**config.mk**
```make
export PLATFORM = asap7
export DESIGN_NAME = int_rti_sequencer_flat
export DESIGN_NICKNAME = d
export VERILOG_FILES = /design/src/rtl/int_rti_sequencer_if.sv /design/src/rtl/int_rti_sequencer.sv /design/src/flat_wrapper.sv
export SDC_FILE = /design/constraint.sdc
export NUM_CORES = 1
export LEC_CHECK = 0
export BUFFER_PORTS_ARGS = -buffer_cell BUFx2_ASAP7_75t_R
export CAP_MARGIN = 10
export CORE_MARGIN = 2
export CORE_UTILIZATION = 40
export CORNER = BC
export CTS_CLUSTER_DIAMETER = 50
export DETAILED_ROUTE_END_ITERATION = 8
export SLEW_MARGIN = 20
export SYNTH_ARGS = -nofsm -noshare
export SYNTH_HDL_FRONTEND = slang
export SYNTH_SLANG_ARGS = --single-unit
```
**constraint.sdc**
```tcl
# times in ps, capacitances in fF
create_clock -name clk -period 247 [get_ports clk]
set_input_delay 37.05 -clock clk [delete_from_list [all_inputs] [get_ports clk]]
set_output_delay 37.05 -clock clk [all_outputs]
set_load 2 [all_outputs]
```
**src/rtl/int_rti_sequencer_if.sv**
```systemverilog
// Pipeline <-> interrupt/RTI sequencer signal bundle.
// slave = sequencer side, master = pipeline side driving requests and pop data.
interface int_rti_sequencer_if;
    logic        int_req;
    logic        rti_exec;
    logic        stall_hdu;
    logic        flush_branch;
    logic [31:0] pc_decode;
    logic [15:0] pop_data;
    logic        fetch_hold;
    logic        decode_bubble;
    logic        mem_int;
    logic        mem_pop;
    logic [1:0]  mem_counter;
    logic [31:0] save_pc;
    logic        pc_load;
    logic [31:0] pc_load_value;
    logic        ccr_restore;
    logic [2:0]  ccr_value;
    logic        int_ack;

    modport slave (
        input  int_req, rti_exec, stall_hdu, flush_branch, pc_decode, pop_data,
        output fetch_hold, decode_bubble, mem_int, mem_pop, mem_counter, save_pc,
               pc_load, pc_load_value, ccr_restore, ccr_value, int_ack
    );

    modport master (
        output int_req, rti_exec, stall_hdu, flush_branch, pc_decode, pop_data,
        input  fetch_hold, decode_bubble, mem_int, mem_pop, mem_counter, save_pc,
               pc_load, pc_load_value, ccr_restore, ccr_value, int_ack
    );
endinterface

```
**src/rtl/int_rti_sequencer.sv**
```systemverilog
// Interrupt entry (drain, push PC/CCR, vector) and RTI return (pop, resume) sequencer.
// Entry: int_req edge to pc_load in DRAIN_CYCLES+6 cycles; stall/flush defer entry, all outputs registered.
module int_rti_sequencer #(
    parameter logic [31:0] VECTOR_ADDR  = 32'h0000_0000,
    parameter int          DRAIN_CYCLES = 3
) (
    input  logic                 clk,
    input  logic                 reset,
    int_rti_sequencer_if.slave   bus
);
    typedef enum logic [2:0] {
        S_IDLE, S_DRAIN, S_PUSH, S_VECTOR, S_POP, S_POP_WAIT, S_RESUME
    } state_t;

    localparam int            CW         = (DRAIN_CYCLES > 2) ? $clog2(DRAIN_CYCLES) : 1;
    localparam logic [CW-1:0] DRAIN_LAST = CW'((DRAIN_CYCLES > 0) ? DRAIN_CYCLES - 1 : 0);

    state_t      r_state;
    logic        r_int_sync, r_int_prev, r_pending;
    logic [CW-1:0] r_drain_cnt;
    logic        r_fetch_hold, r_decode_bubble, r_mem_int, r_mem_pop;
    logic [1:0]  r_mem_counter;
    logic [31:0] r_save_pc, r_pc_load_value;
    logic        r_pc_load, r_ccr_restore, r_int_ack;
    logic [2:0]  r_ccr_value;
    logic        w_int_edge;

    assign w_int_edge = r_int_sync & ~r_int_prev;

    always_ff @(posedge clk) begin
        if (reset) begin
            r_state         <= S_IDLE;
            r_int_sync      <= 1'b0;
            r_int_prev      <= 1'b0;
            r_pending       <= 1'b0;
            r_drain_cnt     <= '0;
            r_fetch_hold    <= 1'b0;
            r_decode_bubble <= 1'b0;
            r_mem_int       <= 1'b0;
            r_mem_pop       <= 1'b0;
            r_mem_counter   <= 2'd0;
            r_save_pc       <= 32'd0;
            r_pc_load       <= 1'b0;
            r_pc_load_value <= 32'd0;
            r_ccr_restore   <= 1'b0;
            r_ccr_value     <= 3'd0;
            r_int_ack       <= 1'b0;
        end else begin
            r_int_sync    <= bus.int_req;
            r_int_prev    <= r_int_sync;
            r_pc_load     <= 1'b0;
            r_ccr_restore <= 1'b0;
            r_int_ack     <= 1'b0;
            // One-deep pending: further edges while set simply merge.
            if (w_int_edge)
                r_pending <= 1'b1;

            case (r_state)
                S_IDLE: begin
                    if (bus.rti_exec) begin
                        r_state         <= S_POP;
                        r_fetch_hold    <= 1'b1;
                        r_decode_bubble <= 1'b1;
                        r_mem_pop       <= 1'b1;
                        r_mem_counter   <= 2'd2;
                    end else if (r_pending && !bus.stall_hdu && !bus.flush_branch) begin
                        r_save_pc       <= bus.pc_decode;
                        r_fetch_hold    <= 1'b1;
                        r_decode_bubble <= 1'b1;
                        r_drain_cnt     <= '0;
                        if (DRAIN_CYCLES > 0) begin
                            r_state <= S_DRAIN;
                        end else begin
                            r_state       <= S_PUSH;
                            r_mem_int     <= 1'b1;
                            r_mem_counter <= 2'd0;
                        end
                    end
                end
                S_DRAIN: begin
                    if (r_drain_cnt == DRAIN_LAST) begin
                        r_state       <= S_PUSH;
                        r_mem_int     <= 1'b1;
                        r_mem_counter <= 2'd0;
                    end else begin
                        r_drain_cnt <= r_drain_cnt + 1'b1;
                    end
                end
                S_PUSH: begin
                    if (r_mem_counter == 2'd2) begin
                        r_state         <= S_VECTOR;
                        r_mem_int       <= 1'b0;
                        r_mem_counter   <= 2'd0;
                        r_fetch_hold    <= 1'b0;
                        r_pc_load       <= 1'b1;
                        r_pc_load_value <= VECTOR_ADDR;
                        r_int_ack       <= 1'b1;
                    end else begin
                        r_mem_counter <= r_mem_counter + 2'd1;
                    end
                end
                S_VECTOR: begin
                    r_state         <= S_IDLE;
                    r_decode_bubble <= 1'b0;
                    r_pending       <= w_int_edge;
                end
                S_POP: begin
                    // Read data trails each pop step by one cycle.
                    if (r_mem_counter == 2'd1)
                        r_ccr_value <= bus.pop_data[2:0];
                    if (r_mem_counter == 2'd0) begin
                        r_save_pc[15:0] <= bus.pop_data;
                        r_mem_pop       <= 1'b0;
                        r_state         <= S_POP_WAIT;
                    end else begin
                        r_mem_counter <= r_mem_counter - 2'd1;
                    end
                end
                S_POP_WAIT: begin
                    r_save_pc[31:16] <= bus.pop_data;
                    r_pc_load_value  <= {bus.pop_data, r_save_pc[15:0]};
                    r_pc_load        <= 1'b1;
                    r_ccr_restore    <= 1'b1;
                    r_fetch_hold     <= 1'b0;
                    r_state          <= S_RESUME;
                end
                S_RESUME: begin
                    r_state         <= S_IDLE;
                    r_decode_bubble <= 1'b0;
                end
                default: r_state <= S_IDLE;
            endcase
        end
    end

    assign bus.fetch_hold    = r_fetch_hold;
    assign bus.decode_bubble = r_decode_bubble;
    assign bus.mem_int       = r_mem_int;
    assign bus.mem_pop       = r_mem_pop;
    assign bus.mem_counter   = r_mem_counter;
    assign bus.save_pc       = r_save_pc;
    assign bus.pc_load       = r_pc_load;
    assign bus.pc_load_value = r_pc_load_value;
    assign bus.ccr_restore   = r_ccr_restore;
    assign bus.ccr_value     = r_ccr_value;
    assign bus.int_ack       = r_int_ack;
endmodule

```
**src/flat_wrapper.sv**
```systemverilog
// flat-port wrapper written by rule: the top's interface ports become plain ports
module int_rti_sequencer_flat 
#(
    parameter logic [31:0] VECTOR_ADDR  = 32'h0000_0000,
    parameter int          DRAIN_CYCLES = 3
)
  (clk, reset, bus_int_req, bus_rti_exec, bus_stall_hdu, bus_flush_branch, bus_pc_decode, bus_pop_data, bus_fetch_hold, bus_decode_bubble, bus_mem_int, bus_mem_pop, bus_mem_counter, bus_save_pc, bus_pc_load, bus_pc_load_value, bus_ccr_restore, bus_ccr_value, bus_int_ack);
  int_rti_sequencer_if bus_i ();
  input  logic clk;
  input  logic reset;
  input wire logic [$bits(bus_i.int_req)-1:0] bus_int_req;
  input wire logic [$bits(bus_i.rti_exec)-1:0] bus_rti_exec;
  input wire logic [$bits(bus_i.stall_hdu)-1:0] bus_stall_hdu;
  input wire logic [$bits(bus_i.flush_branch)-1:0] bus_flush_branch;
  input wire logic [$bits(bus_i.pc_decode)-1:0] bus_pc_decode;
  input wire logic [$bits(bus_i.pop_data)-1:0] bus_pop_data;
  output wire logic [$bits(bus_i.fetch_hold)-1:0] bus_fetch_hold;
  output wire logic [$bits(bus_i.decode_bubble)-1:0] bus_decode_bubble;
  output wire logic [$bits(bus_i.mem_int)-1:0] bus_mem_int;
  output wire logic [$bits(bus_i.mem_pop)-1:0] bus_mem_pop;
  output wire logic [$bits(bus_i.mem_counter)-1:0] bus_mem_counter;
  output wire logic [$bits(bus_i.save_pc)-1:0] bus_save_pc;
  output wire logic [$bits(bus_i.pc_load)-1:0] bus_pc_load;
  output wire logic [$bits(bus_i.pc_load_value)-1:0] bus_pc_load_value;
  output wire logic [$bits(bus_i.ccr_restore)-1:0] bus_ccr_restore;
  output wire logic [$bits(bus_i.ccr_value)-1:0] bus_ccr_value;
  output wire logic [$bits(bus_i.int_ack)-1:0] bus_int_ack;
  assign bus_i.int_req = bus_int_req;
  assign bus_i.rti_exec = bus_rti_exec;
  assign bus_i.stall_hdu = bus_stall_hdu;
  assign bus_i.flush_branch = bus_flush_branch;
  assign bus_i.pc_decode = bus_pc_decode;
  assign bus_i.pop_data = bus_pop_data;
  assign bus_fetch_hold = bus_i.fetch_hold;
  assign bus_decode_bubble = bus_i.decode_bubble;
  assign bus_mem_int = bus_i.mem_int;
  assign bus_mem_pop = bus_i.mem_pop;
  assign bus_mem_counter = bus_i.mem_counter;
  assign bus_save_pc = bus_i.save_pc;
  assign bus_pc_load = bus_i.pc_load;
  assign bus_pc_load_value = bus_i.pc_load_value;
  assign bus_ccr_restore = bus_i.ccr_restore;
  assign bus_ccr_value = bus_i.ccr_value;
  assign bus_int_ack = bus_i.int_ack;
  int_rti_sequencer #(.VECTOR_ADDR(VECTOR_ADDR), .DRAIN_CYCLES(DRAIN_CYCLES)) u_core (.clk(clk), .reset(reset), .bus(bus_i));
endmodule
```
==> summary.json, run 1 <==
{
  "worst_setup_path": {
    "critical-path-max-stage-delay_ps": 69,
    "worstRegToRegCells": 6,
    "terminus_of_the_critical_flop_to_flop_path": "u_core.bus.save_pc[2]",
    "worstReg2RegStart": "u_core.r_state[0]",
    "crit_chain": "NAND2x2 -> OR2x2 -> OA21x2 -> BUFx6f -> NAND2x1 -> OA211x2",
    "crit_path_start_kind": "flip-flop",
    "worst-path-max-fanout": 32,
    "cp.arrival_ps": 260,
    "crit_slowest_cell": "DFFHQNx1",
    "criticalPathCategory": "reg2reg",
    "worst-endpoint-required_ps": 287,
    "worstSetupEndpointType": "flip-flop",
    "setup.reg_to_reg.worst_slack_ps": 27
  },
  "clock_network": {
    "cts.htree.levels": 3,
    "cts_sinks": 84,
    "clk_transition_reported_paths_ps": 21,
    "cts_hold_buffers": 1,
    "clock_latency_ps": 48,
    "numCtsBuffers": 9,
    "cts_tree": "built",
    "cts.root.buffer_cell": "BUFx4",
    "post_cts_setup_repair_bufs": 0,
    "postCtsResizedCells": 0,
    "cts_buffer_depth": 2
  },
  "global_routing": {
    "remaining_overflow_grt": 0,
    "first_global_vias": 4098,
    "global_route_usage_over_all_layers": 0.0673,
    "grt_first_pass_wirelength_um": 2210,
    "grt_start_max_net_pins": 33
  },
  "route": {
    "1st_iter_drt_viols": 109,
    "number_of_nets_with_antenna_violations_after_routing": 0,
    "wl_um": 1430,
    "post_drt_wl_per_cell_um": 2.12,
    "dr_total_vias": 4334,
    "post-route-drc-count": 0,
    "detail_route.vias_per_cell": 6.45,
    "firstDrtPassIters": 4
  },
  "timing": {
    "layout_min_cycle_time_ps": 220,
    "drv_slew": 0,
    "fin_skew_ps": 2.89,
    "fmax_mhz": 4540,
    "fin_crit_sh": 0.892,
    "worstMarginPinSlew_ps": 103,
    "finalHoldViolCount": 0,
    "setup_repair_after_global_routing_missed_its_margin": "no",
    "final.setup.tns_ps": 0,
    "final-setup-viol-count": 0,
    "max_slew_margin": 0.677
  },
  "floorplanning": {
    "floorplan.initialDensity": 0.417,
    "fp.dieW_um": 16.0,
    "pin_count": 130,
    "coreArea_um2": 139,
    "floorplan.die.height_um": 16.0,
    "floorplan.die_area_um2": 257,
    "core.rowCount": 43
  },
  "cells_and_area": {
    "layout_common_cells": "130 x BUFx2, 87 x INVx1, 84 x DFFHQNx1",
    "nNetsFinal": 635,
    "layout_commonest_cell": "BUFx2",
    "finish.instance_area_um2": 70.0,
    "fillerInstances": 760,
    "diodes": 0,
    "flow.area_growth_from_synthesis_pct": 21.1,
    "layout-drive-gt1-share": 0.461
  },
  "synthesis": {
    "syn_area_um2": 57.8,
    "netlist_top_cells_area": "DFFHQNx1 42%, OA211x2 7.7%, INVx1 6.6%",
    "ys.warnings.count": 1,
    "netlist-cell-type-count": 33,
    "synth_top_cell_by_area": "DFFHQNx1",
    "instance_count_of_the_mapped_netlist": 461,
    "synth_sequential_area_ratio": 0.424,
    "avgSynthCellArea_um2": 0.125,
    "synth_nets": 515,
    "postSynthRegisterBits": 84,
    "synth_top_area_frac": 0.424
  },
  "placement": {
    "gpl.final_weighted_congestion": 0.543,
    "postPlaceCellArea_um2": 67.6,
    "dp.final_hpwl_um": 1130,
    "port-buffer-count": 129
  },
  "pwr": {
    "max-vdd-ir-drop_v": 0.00898,
    "power.density_mw_per_mm2": 29500,
    "static-leakage-power_nw": 44.5
  },
  "hold_path": {
    "worst_hold_path_cell_count": 3,
    "hold_path_end": "u_core.r_int_sync",
    "holdCritStartpoint": "bus_int_req",
    "hold_path.class": "in2reg"
  },
  "run_status": {
    "status": "completed"
  },
  "flow_run": {
    "timing.max_cap.violations": 0
  }
}
## synthesized netlist by cell type, drive strengths merged
cell	n
OA22	1
OR4	1
XOR2	2
AO21	38
OAI21	1
DFFHQN	84
AOI22	1
BUF	31
OAI22	16
OR3	6
INV	88
AOI21	2
NAND2	43
AND3	23
MAJ	1
NOR2	11
NOR3	2
AO211	2
AND4	2
AND2	35
AO221	2
NAND3	1
OA211	38
OA21	25
OR2	5
## state kept, by name, indices dropped and copies added, names as in the netlist
name,cells
u_core.bus.ccr_restore,1
u_core.bus.ccr_value,3
u_core.bus.decode_bubble,1
u_core.bus.fetch_hold,1
u_core.bus.int_ack,1
u_core.bus.mem_counter,2
u_core.bus.mem_int,1
u_core.bus.mem_pop,1
u_core.bus.pc_load,1
u_core.bus.pc_load_value,32
u_core.bus.save_pc,32
u_core.r_drain_cnt,2
u_core.r_int_prev,1
u_core.r_int_sync,1
u_core.r_pending,1
u_core.r_state,3
## final cells by class
class                      count  area, um^2  area share
multi-input combinational    258        26.2       0.375
clock inverter                 3       0.248     0.00354
clock buffer                  13        2.06      0.0294
sequential                    84        24.5       0.350
tap                           86        2.51      0.0358
timing repair buffer         140        10.5       0.150
inverter                      88        3.89      0.0556
## power breakdown
group | leakage, nW | internal (mW) | switching [mW]
registers | 13.8 | 0.698 | 0.120
clock network | 2.01 | 0.230 | 0.187
logic | 28.7 | 0.424 | 0.407
total | 44.5 | 1.35 | 0.714
## cells by family (layout without fill, tap and decap cells)
logic type	count (synthesis)	after routing	synth area share
compound gates	126	126	0.243
xor+xnor	2	2	0.00555
fa+ha+maj	1	1	0.00227
buf+inv	119	244	0.122
flops	84	84	0.424
simple gates	129	129	0.203
## through the flow
stage	setup WS (ps)	total power, mW	hold slack [ps]	std cells	utilization
detailed placement	31.0	1.68	35.4	655	0.488
CTS	30.2	2.08	7.73	672	0.505
finish	26.7	2.07	9.44	672	0.505
global placement	34.1	1.67	35.5	655	0.488
global route	19.8	2.14	7.22	672	0.505
floorplan	57.5	1.53	34.5	461	-
## how the worst max path moves through the flow
stage / startpoint / endpoint / slack (ps) / depth (start not counted)
6_report: u_core.r_state[0] / u_core.bus.save_pc[2] / 27 / 6
5_1_grt: u_core.r_state[2] / u_core.bus.pc_load_value[2] / 20 / 5
4_1_cts: u_core.r_state[2] / u_core.bus.pc_load_value[0] / 30 / 5
3_5_place_dp: u_core.r_state[0] / u_core.bus.save_pc[2] / 31 / 6
3_3_place_gp: u_core.r_state[0] / u_core.bus.pc_load_value[0] / 34 / 5
2_1_floorplan: u_core.r_state[1] / u_core.bus.save_pc[10] / 57 / 7
## critical path: cells and delay by family, from the launching register on
| kind | cells | cell delay [ps] |
|---|---|---|
| flip-flops | 1 | 69 |
| AND/OR/NAND/NOR | 3 | 62 |
| AO/OA/AOI/OAI | 2 | 47 |
| buffers and inverters | 1 | 20 |
## layer usage
layer,wire length (um),GRT usage
M2,562,0.147
M3,650,0.127
M4,121,0.0238
M5,91,0.0322
M6,0,0
M7,0,0
No activity file was read; power rests on OpenSTA's default activity.
==> run 2, diff against run 1 <==
PLACE_DENSITY = 0.65   (was unset)
==> run 2 against run 1 <==
Compared with the run above:
- via count fell by 0.48%
- final area fell by 0.42%
- clock skew rose by 0.33 ps
- largest power group unchanged
- critical path type unchanged
- critical endpoint is now u_core.bus.pc_load_value[3]
- sequential power fell by 1%
==> summary.json, run 2 (synthesis results as in run 1) <==
{
  "placement": {
    "port-buffer-count": 129,
    "detailedPlace.worstSlack_ps": 33.1,
    "gpl.final_weighted_congestion": 0.555,
    "dp.final_hpwl_um": 1150
  },
  "worst_setup_path": {
    "crit_slowest_cell": "DFFHQNx1",
    "worst-path-max-fanout": 20,
    "cp.arrival_ps": 257,
    "critical_path.top_delay_family": "buffers and inverters",
    "critical_path.n_buffers_inverters": 3,
    "worst-endpoint-required_ps": 282,
    "criticalPathCategory": "reg2reg",
    "worstSetupEndpointType": "flip-flop",
    "critical-path-max-stage-delay_ps": 58,
    "crit_chain": "BUFx6f -> INVx1 -> AND3x1 -> BUFx3 -> NAND2x2 -> OAI22x1",
    "crit_path_start_kind": "flip-flop"
  },
  "timing": {
    "max_slew_margin": 0.702,
    "fmax_mhz": 4490,
    "worstMarginPinSlew_ps": 95.4,
    "drv_slew": 0,
    "final-setup-viol-count": 0,
    "layout_min_cycle_time_ps": 223,
    "fin_crit_sh": 0.902,
    "fin_skew_ps": 3.22,
    "finalHoldViolCount": 0,
    "setup_repair_after_global_routing_missed_its_margin": "no",
    "final.setup.tns_ps": 0,
    "finalWorstSetupSlack_ps": 24.2
  },
  "global_routing": {
    "grt_start_max_net_pins": 33,
    "grt_busiest_layer": "M2",
    "grt_first_pass_wirelength_um": 2200,
    "remaining_overflow_grt": 0,
    "global_route.usage.m4": 0.0297,
    "gr-usage-m2": 0.145,
    "global_route_usage_over_all_layers": 0.0671,
    "use_m3": 0.122,
    "first_global_vias": 4097
  },
  "route": {
    "dr_total_vias": 4313,
    "m3_wirelength_um": 629,
    "number_of_nets_with_antenna_violations_after_routing": 0,
    "1st_iter_drt_viols": 163,
    "post-route-drc-count": 0,
    "firstDrtPassIters": 4,
    "detailroute.wirelength.m4_um": 167,
    "post_drt_wl_per_cell_um": 2.13,
    "wl_um": 1430,
    "detail_route.vias_per_cell": 6.40,
    "wl_m2_um": 553
  },
  "clock_network": {
    "numCtsBuffers": 9,
    "clk_transition_reported_paths_ps": 20,
    "cts_sinks": 84,
    "cts_tree": "built",
    "cts_buffer_depth": 2,
    "cts.root.buffer_cell": "BUFx4",
    "postCtsResizedCells": 0,
    "cts.htree.levels": 3,
    "clock_latency_ps": 48
  },
  "pwr": {
    "p_switching_mw": 0.720,
    "power.clock.fraction": 0.177,
    "static-leakage-power_nw": 44.1,
    "cell_internal_pwr_mw": 1.29,
    "design_power_total_mw": 2.01,
    "power.density_mw_per_mm2": 28900,
    "comb_power_share": 0.421,
    "netSwitchingFraction": 0.357,
    "max-vdd-ir-drop_v": 0.00816,
    "portion_of_total_power_attributed_to_sequential_cells": 0.402
  },
  "run_status": {
    "status": "completed"
  },
  "cells_and_area": {
    "nNetsFinal": 637,
    "diodes": 0,
    "flow.area_growth_from_synthesis_pct": 20.6,
    "layout-drive-gt1-share": 0.463,
    "layout_commonest_cell": "BUFx2",
    "layout_common_cells": "131 x BUFx2, 87 x INVx1, 84 x DFFHQNx1"
  },
  "floorplanning": {
    "fp.dieW_um": 16.0,
    "floorplan.die_area_um2": 257,
    "pin_count": 130,
    "floorplan.die.height_um": 16.0,
    "coreArea_um2": 139,
    "floorplan.initialDensity": 0.417,
    "core.rowCount": 43
  },
  "hold_path": {
    "hold_path.class": "in2reg"
  },
  "flow_run": {
    "timing.max_cap.violations": 0
  }
}
-- run 2: worst paths after layout --
kind         cells after the start              start                           to  slack (ps)
min reg2reg                      1  u_core.r_int_sync            u_core.r_int_prev          35
max                              6  u_core.r_state[0]  u_core.bus.pc_load_value[3]          24
max reg2reg                      6  u_core.r_state[0]  u_core.bus.pc_load_value[3]          24
min                              2    bus_pop_data[2]      u_core.bus.ccr_value[2]          10
-- run 2: layout make-up --
cell class | count | area (um^2)
clock buffer | 12 | 1.55
clock inverter | 4 | 0.350
fill | 791 | 68.9
inverter | 88 | 3.89
multi-input combinational | 258 | 26.2
sequential | 84 | 24.5
tap | 86 | 2.51
timing repair buffer | 142 | 10.6
-- run 2: layer usage --
layer / share of wire / vias to the layer above
M7: 0 / -
M6: 0 / 0
M5: 0.058 / 0
M4: 0.12 / 82
M3: 0.44 / 266
M2: 0.39 / 2227
M1: - / 1738
-- run 2: metrics by stage --
step / hold WS (ps) / cells / utilization / area (um^2)
after floorplan: 34.5 / 461 / - / 57.8
after global placement: 35.9 / 657 / 0.489 / 67.7
after detailed placement: 35.6 / 657 / 0.489 / 67.7
after CTS: 7.87 / 674 / 0.503 / 69.7
after global routing: 6.80 / 674 / 0.503 / 69.7
final: 10.3 / 674 / 0.503 / 69.7
-- run 2: what timing repair did --
item                      in CTS  in global routing
setup buffers                  0                  0
hold buffers                   1                  0
hold endpoints to repair       1                  0
-- run 2: power by group through the flow --
stage	Sequential, mW	Clock, mW	Combinational (mW)
floorplan	0.798	0	0.736
global placement	0.833	0	0.847
detailed placement	0.834	0	0.850
CTS	0.812	0.361	0.854
global route	0.819	0.377	0.892
finish	0.810	0.356	0.848
==> run 3, diff against run 2 <==
SKIP_CTS_REPAIR_TIMING = 1   (was unset)
clock period = 210 ps   (was 247 ps; I/O delays follow)
==> run 3 against run 2 <==
Compared with the run above:
- sequential share of layout area decreased by 0.71 points
- fmax is 9.1% higher
- via count is 1.0% higher
- first-iteration DRC count decreased by 34%
- clock skew shrank 0.16 ps
- hold slack worse by 6.3 ps
- sequential power grew 17%
- routed wire length is 0.63% lower
- largest cell class unchanged
- largest power group unchanged
==> summary.json, run 3 (synthesis results as in run 1) <==
{
  "run_status": {
    "status": "completed"
  },
  "placement": {
    "port-buffer-count": 129,
    "detailedPlace.worstSlack_ps": 2.69,
    "dp.final_hpwl_um": 1140,
    "gpl.final_weighted_congestion": 0.553
  },
  "route": {
    "1st_iter_drt_viols": 108,
    "detail_route.vias_per_cell": 6.40,
    "number_of_nets_with_antenna_violations_after_routing": 0,
    "wl_m2_um": 557,
    "dr_total_vias": 4358,
    "post-route-drc-count": 0,
    "post_drt_wl_per_cell_um": 2.09,
    "m3_wirelength_um": 615,
    "wl_um": 1420,
    "detailroute.wirelength.m4_um": 156,
    "firstDrtPassIters": 4
  },
  "floorplanning": {
    "pin_count": 130,
    "floorplan.initialDensity": 0.417,
    "coreArea_um2": 139,
    "floorplan.die_area_um2": 257,
    "floorplan.die.height_um": 16.0,
    "fp.dieW_um": 16.0,
    "core.rowCount": 43
  },
  "timing": {
    "worstMarginPinSlew_ps": 91.2,
    "finalWorstSetupSlack_ps": 5.76,
    "max_slew_margin": 0.715,
    "finalHoldViolCount": 0,
    "drv_slew": 0,
    "setup_repair_after_global_routing_missed_its_margin": "no",
    "final-setup-viol-count": 0,
    "fin_skew_ps": 3.06,
    "fin_crit_sh": 0.973,
    "final.setup.tns_ps": 0,
    "fmax_mhz": 4900,
    "layout_min_cycle_time_ps": 204
  },
  "clock_network": {
    "clk_transition_reported_paths_ps": 20,
    "numCtsBuffers": 9,
    "cts_tree": "built",
    "cts_sinks": 84,
    "cts.htree.levels": 3,
    "cts.root.buffer_cell": "BUFx4",
    "clock_latency_ps": 49,
    "cts_buffer_depth": 2
  },
  "pwr": {
    "cell_internal_pwr_mw": 1.67,
    "max-vdd-ir-drop_v": 0.0112,
    "p_switching_mw": 0.862,
    "comb_power_share": 0.411,
    "static-leakage-power_nw": 46.0,
    "portion_of_total_power_attributed_to_sequential_cells": 0.373,
    "power.clock.fraction": 0.216,
    "design_power_total_mw": 2.53,
    "power.density_mw_per_mm2": 35600,
    "netSwitchingFraction": 0.340
  },
  "worst_setup_path": {
    "critical-path-max-stage-delay_ps": 55,
    "crit_path_start_kind": "flip-flop",
    "timing.critical_path.to": "u_core.bus.save_pc[24]",
    "crit_slowest_cell": "DFFHQNx2",
    "timing.critical_path.depth": 5,
    "terminus_of_the_critical_flop_to_flop_path": "u_core.bus.save_pc[24]",
    "critical_path.top_delay_family": "simple AND/OR/NAND/NOR gates",
    "criticalPathCategory": "reg2reg",
    "cp.arrival_ps": 246,
    "worstSetupEndpointType": "flip-flop",
    "worstRegToRegCells": 5,
    "worst-path-max-fanout": 32,
    "crit_start": "u_core.r_state[1]",
    "setup.reg_to_reg.worst_slack_ps": 6,
    "worstReg2RegStart": "u_core.r_state[1]",
    "crit_chain": "INVx1 -> OR3x2 -> AND2x4 -> NAND2x1 -> OA211x2",
    "worst-endpoint-required_ps": 252,
    "critical_path.n_buffers_inverters": 1
  },
  "cells_and_area": {
    "layout-drive-gt1-share": 0.472,
    "fillerInstances": 765,
    "nNetsFinal": 644,
    "diodes": 0,
    "flow.area_growth_from_synthesis_pct": 23.3,
    "layout_common_cells": "130 x BUFx2, 87 x INVx1, 82 x DFFHQNx1",
    "layout_commonest_cell": "BUFx2"
  },
  "global_routing": {
    "first_global_vias": 4107,
    "grt_first_pass_wirelength_um": 2220,
    "grt_start_max_net_pins": 33,
    "remaining_overflow_grt": 0,
    "global_route_usage_over_all_layers": 0.0675
  },
  "hold_path": {
    "hold_path.class": "in2reg"
  },
  "flow_run": {
    "timing.max_cap.violations": 0
  }
}
run 3: cell types whose count changed in the layout (fill, tap and decap cells not counted):
cell,before,now
INVx6,0,1
BUFx24,1,3
BUFx2,131,130
DFFHQNx1,84,82
INVx3,2,0
BUFx6f,2,4
DFFHQNx2,0,2
BUFx3,10,15
run 3: stage by stage:
stage                     area [um^2]  hold slack [ps]   util  instances
after floorplan                  57.8             33.7      -        461
after global placement           68.4             35.7  0.494        664
after detailed placement         68.4             35.5  0.494        664
after CTS                        71.1            -9.17  0.513        680
after global routing             71.2            0.868  0.514        681
final                            71.2             4.00  0.514        681
run 3: worst min-delay path by stage:
| stage | from | to | depth (start not counted) |
|---|---|---|---|
| finish | bus_pop_data[2] | u_core.bus.ccr_value[2] | 2 |
| global route | bus_int_req | u_core.r_int_sync | 3 |
| CTS | bus_int_req | u_core.r_int_sync | 2 |
| detailed placement | u_core.bus.pc_load_value[12] | u_core.bus.pc_load_value[12] | 1 |
| global placement | u_core.bus.pc_load_value[0] | u_core.bus.pc_load_value[0] | 1 |
| floorplan | bus_int_req | u_core.r_int_sync | 1 |
run 3: area by class of cell:
cell class	count	area (um^2)	area share
clock buffers	13	2.35	0.0330
clock inverters	3	0.321	0.00450
inverters	88	3.89	0.0547
multi-input cells	258	26.2	0.369
flip-flops and latches	84	24.5	0.344
well taps	86	2.51	0.0352
repair buffers	149	11.4	0.160
run 3: metal layers:
metal	global-route usage	part of all wire	vias to the layer above
M1	-	-	1752
M2	0.148	0.39	2242
M3	0.122	0.43	280
M4	0.0284	0.11	84
M5	0.0341	0.066	0
M6	0	0	0
M7	0	0	-
run 3: power groups by stage:
stage	logic, mW	registers [mW]	clock network, mW
after floorplan	0.865	0.939	0
after global placement	1.04	0.971	0
after detailed placement	1.05	0.971	0
after CTS	1.05	0.944	0.555
after global routing	1.10	0.954	0.574
final	1.04	0.945	0.548
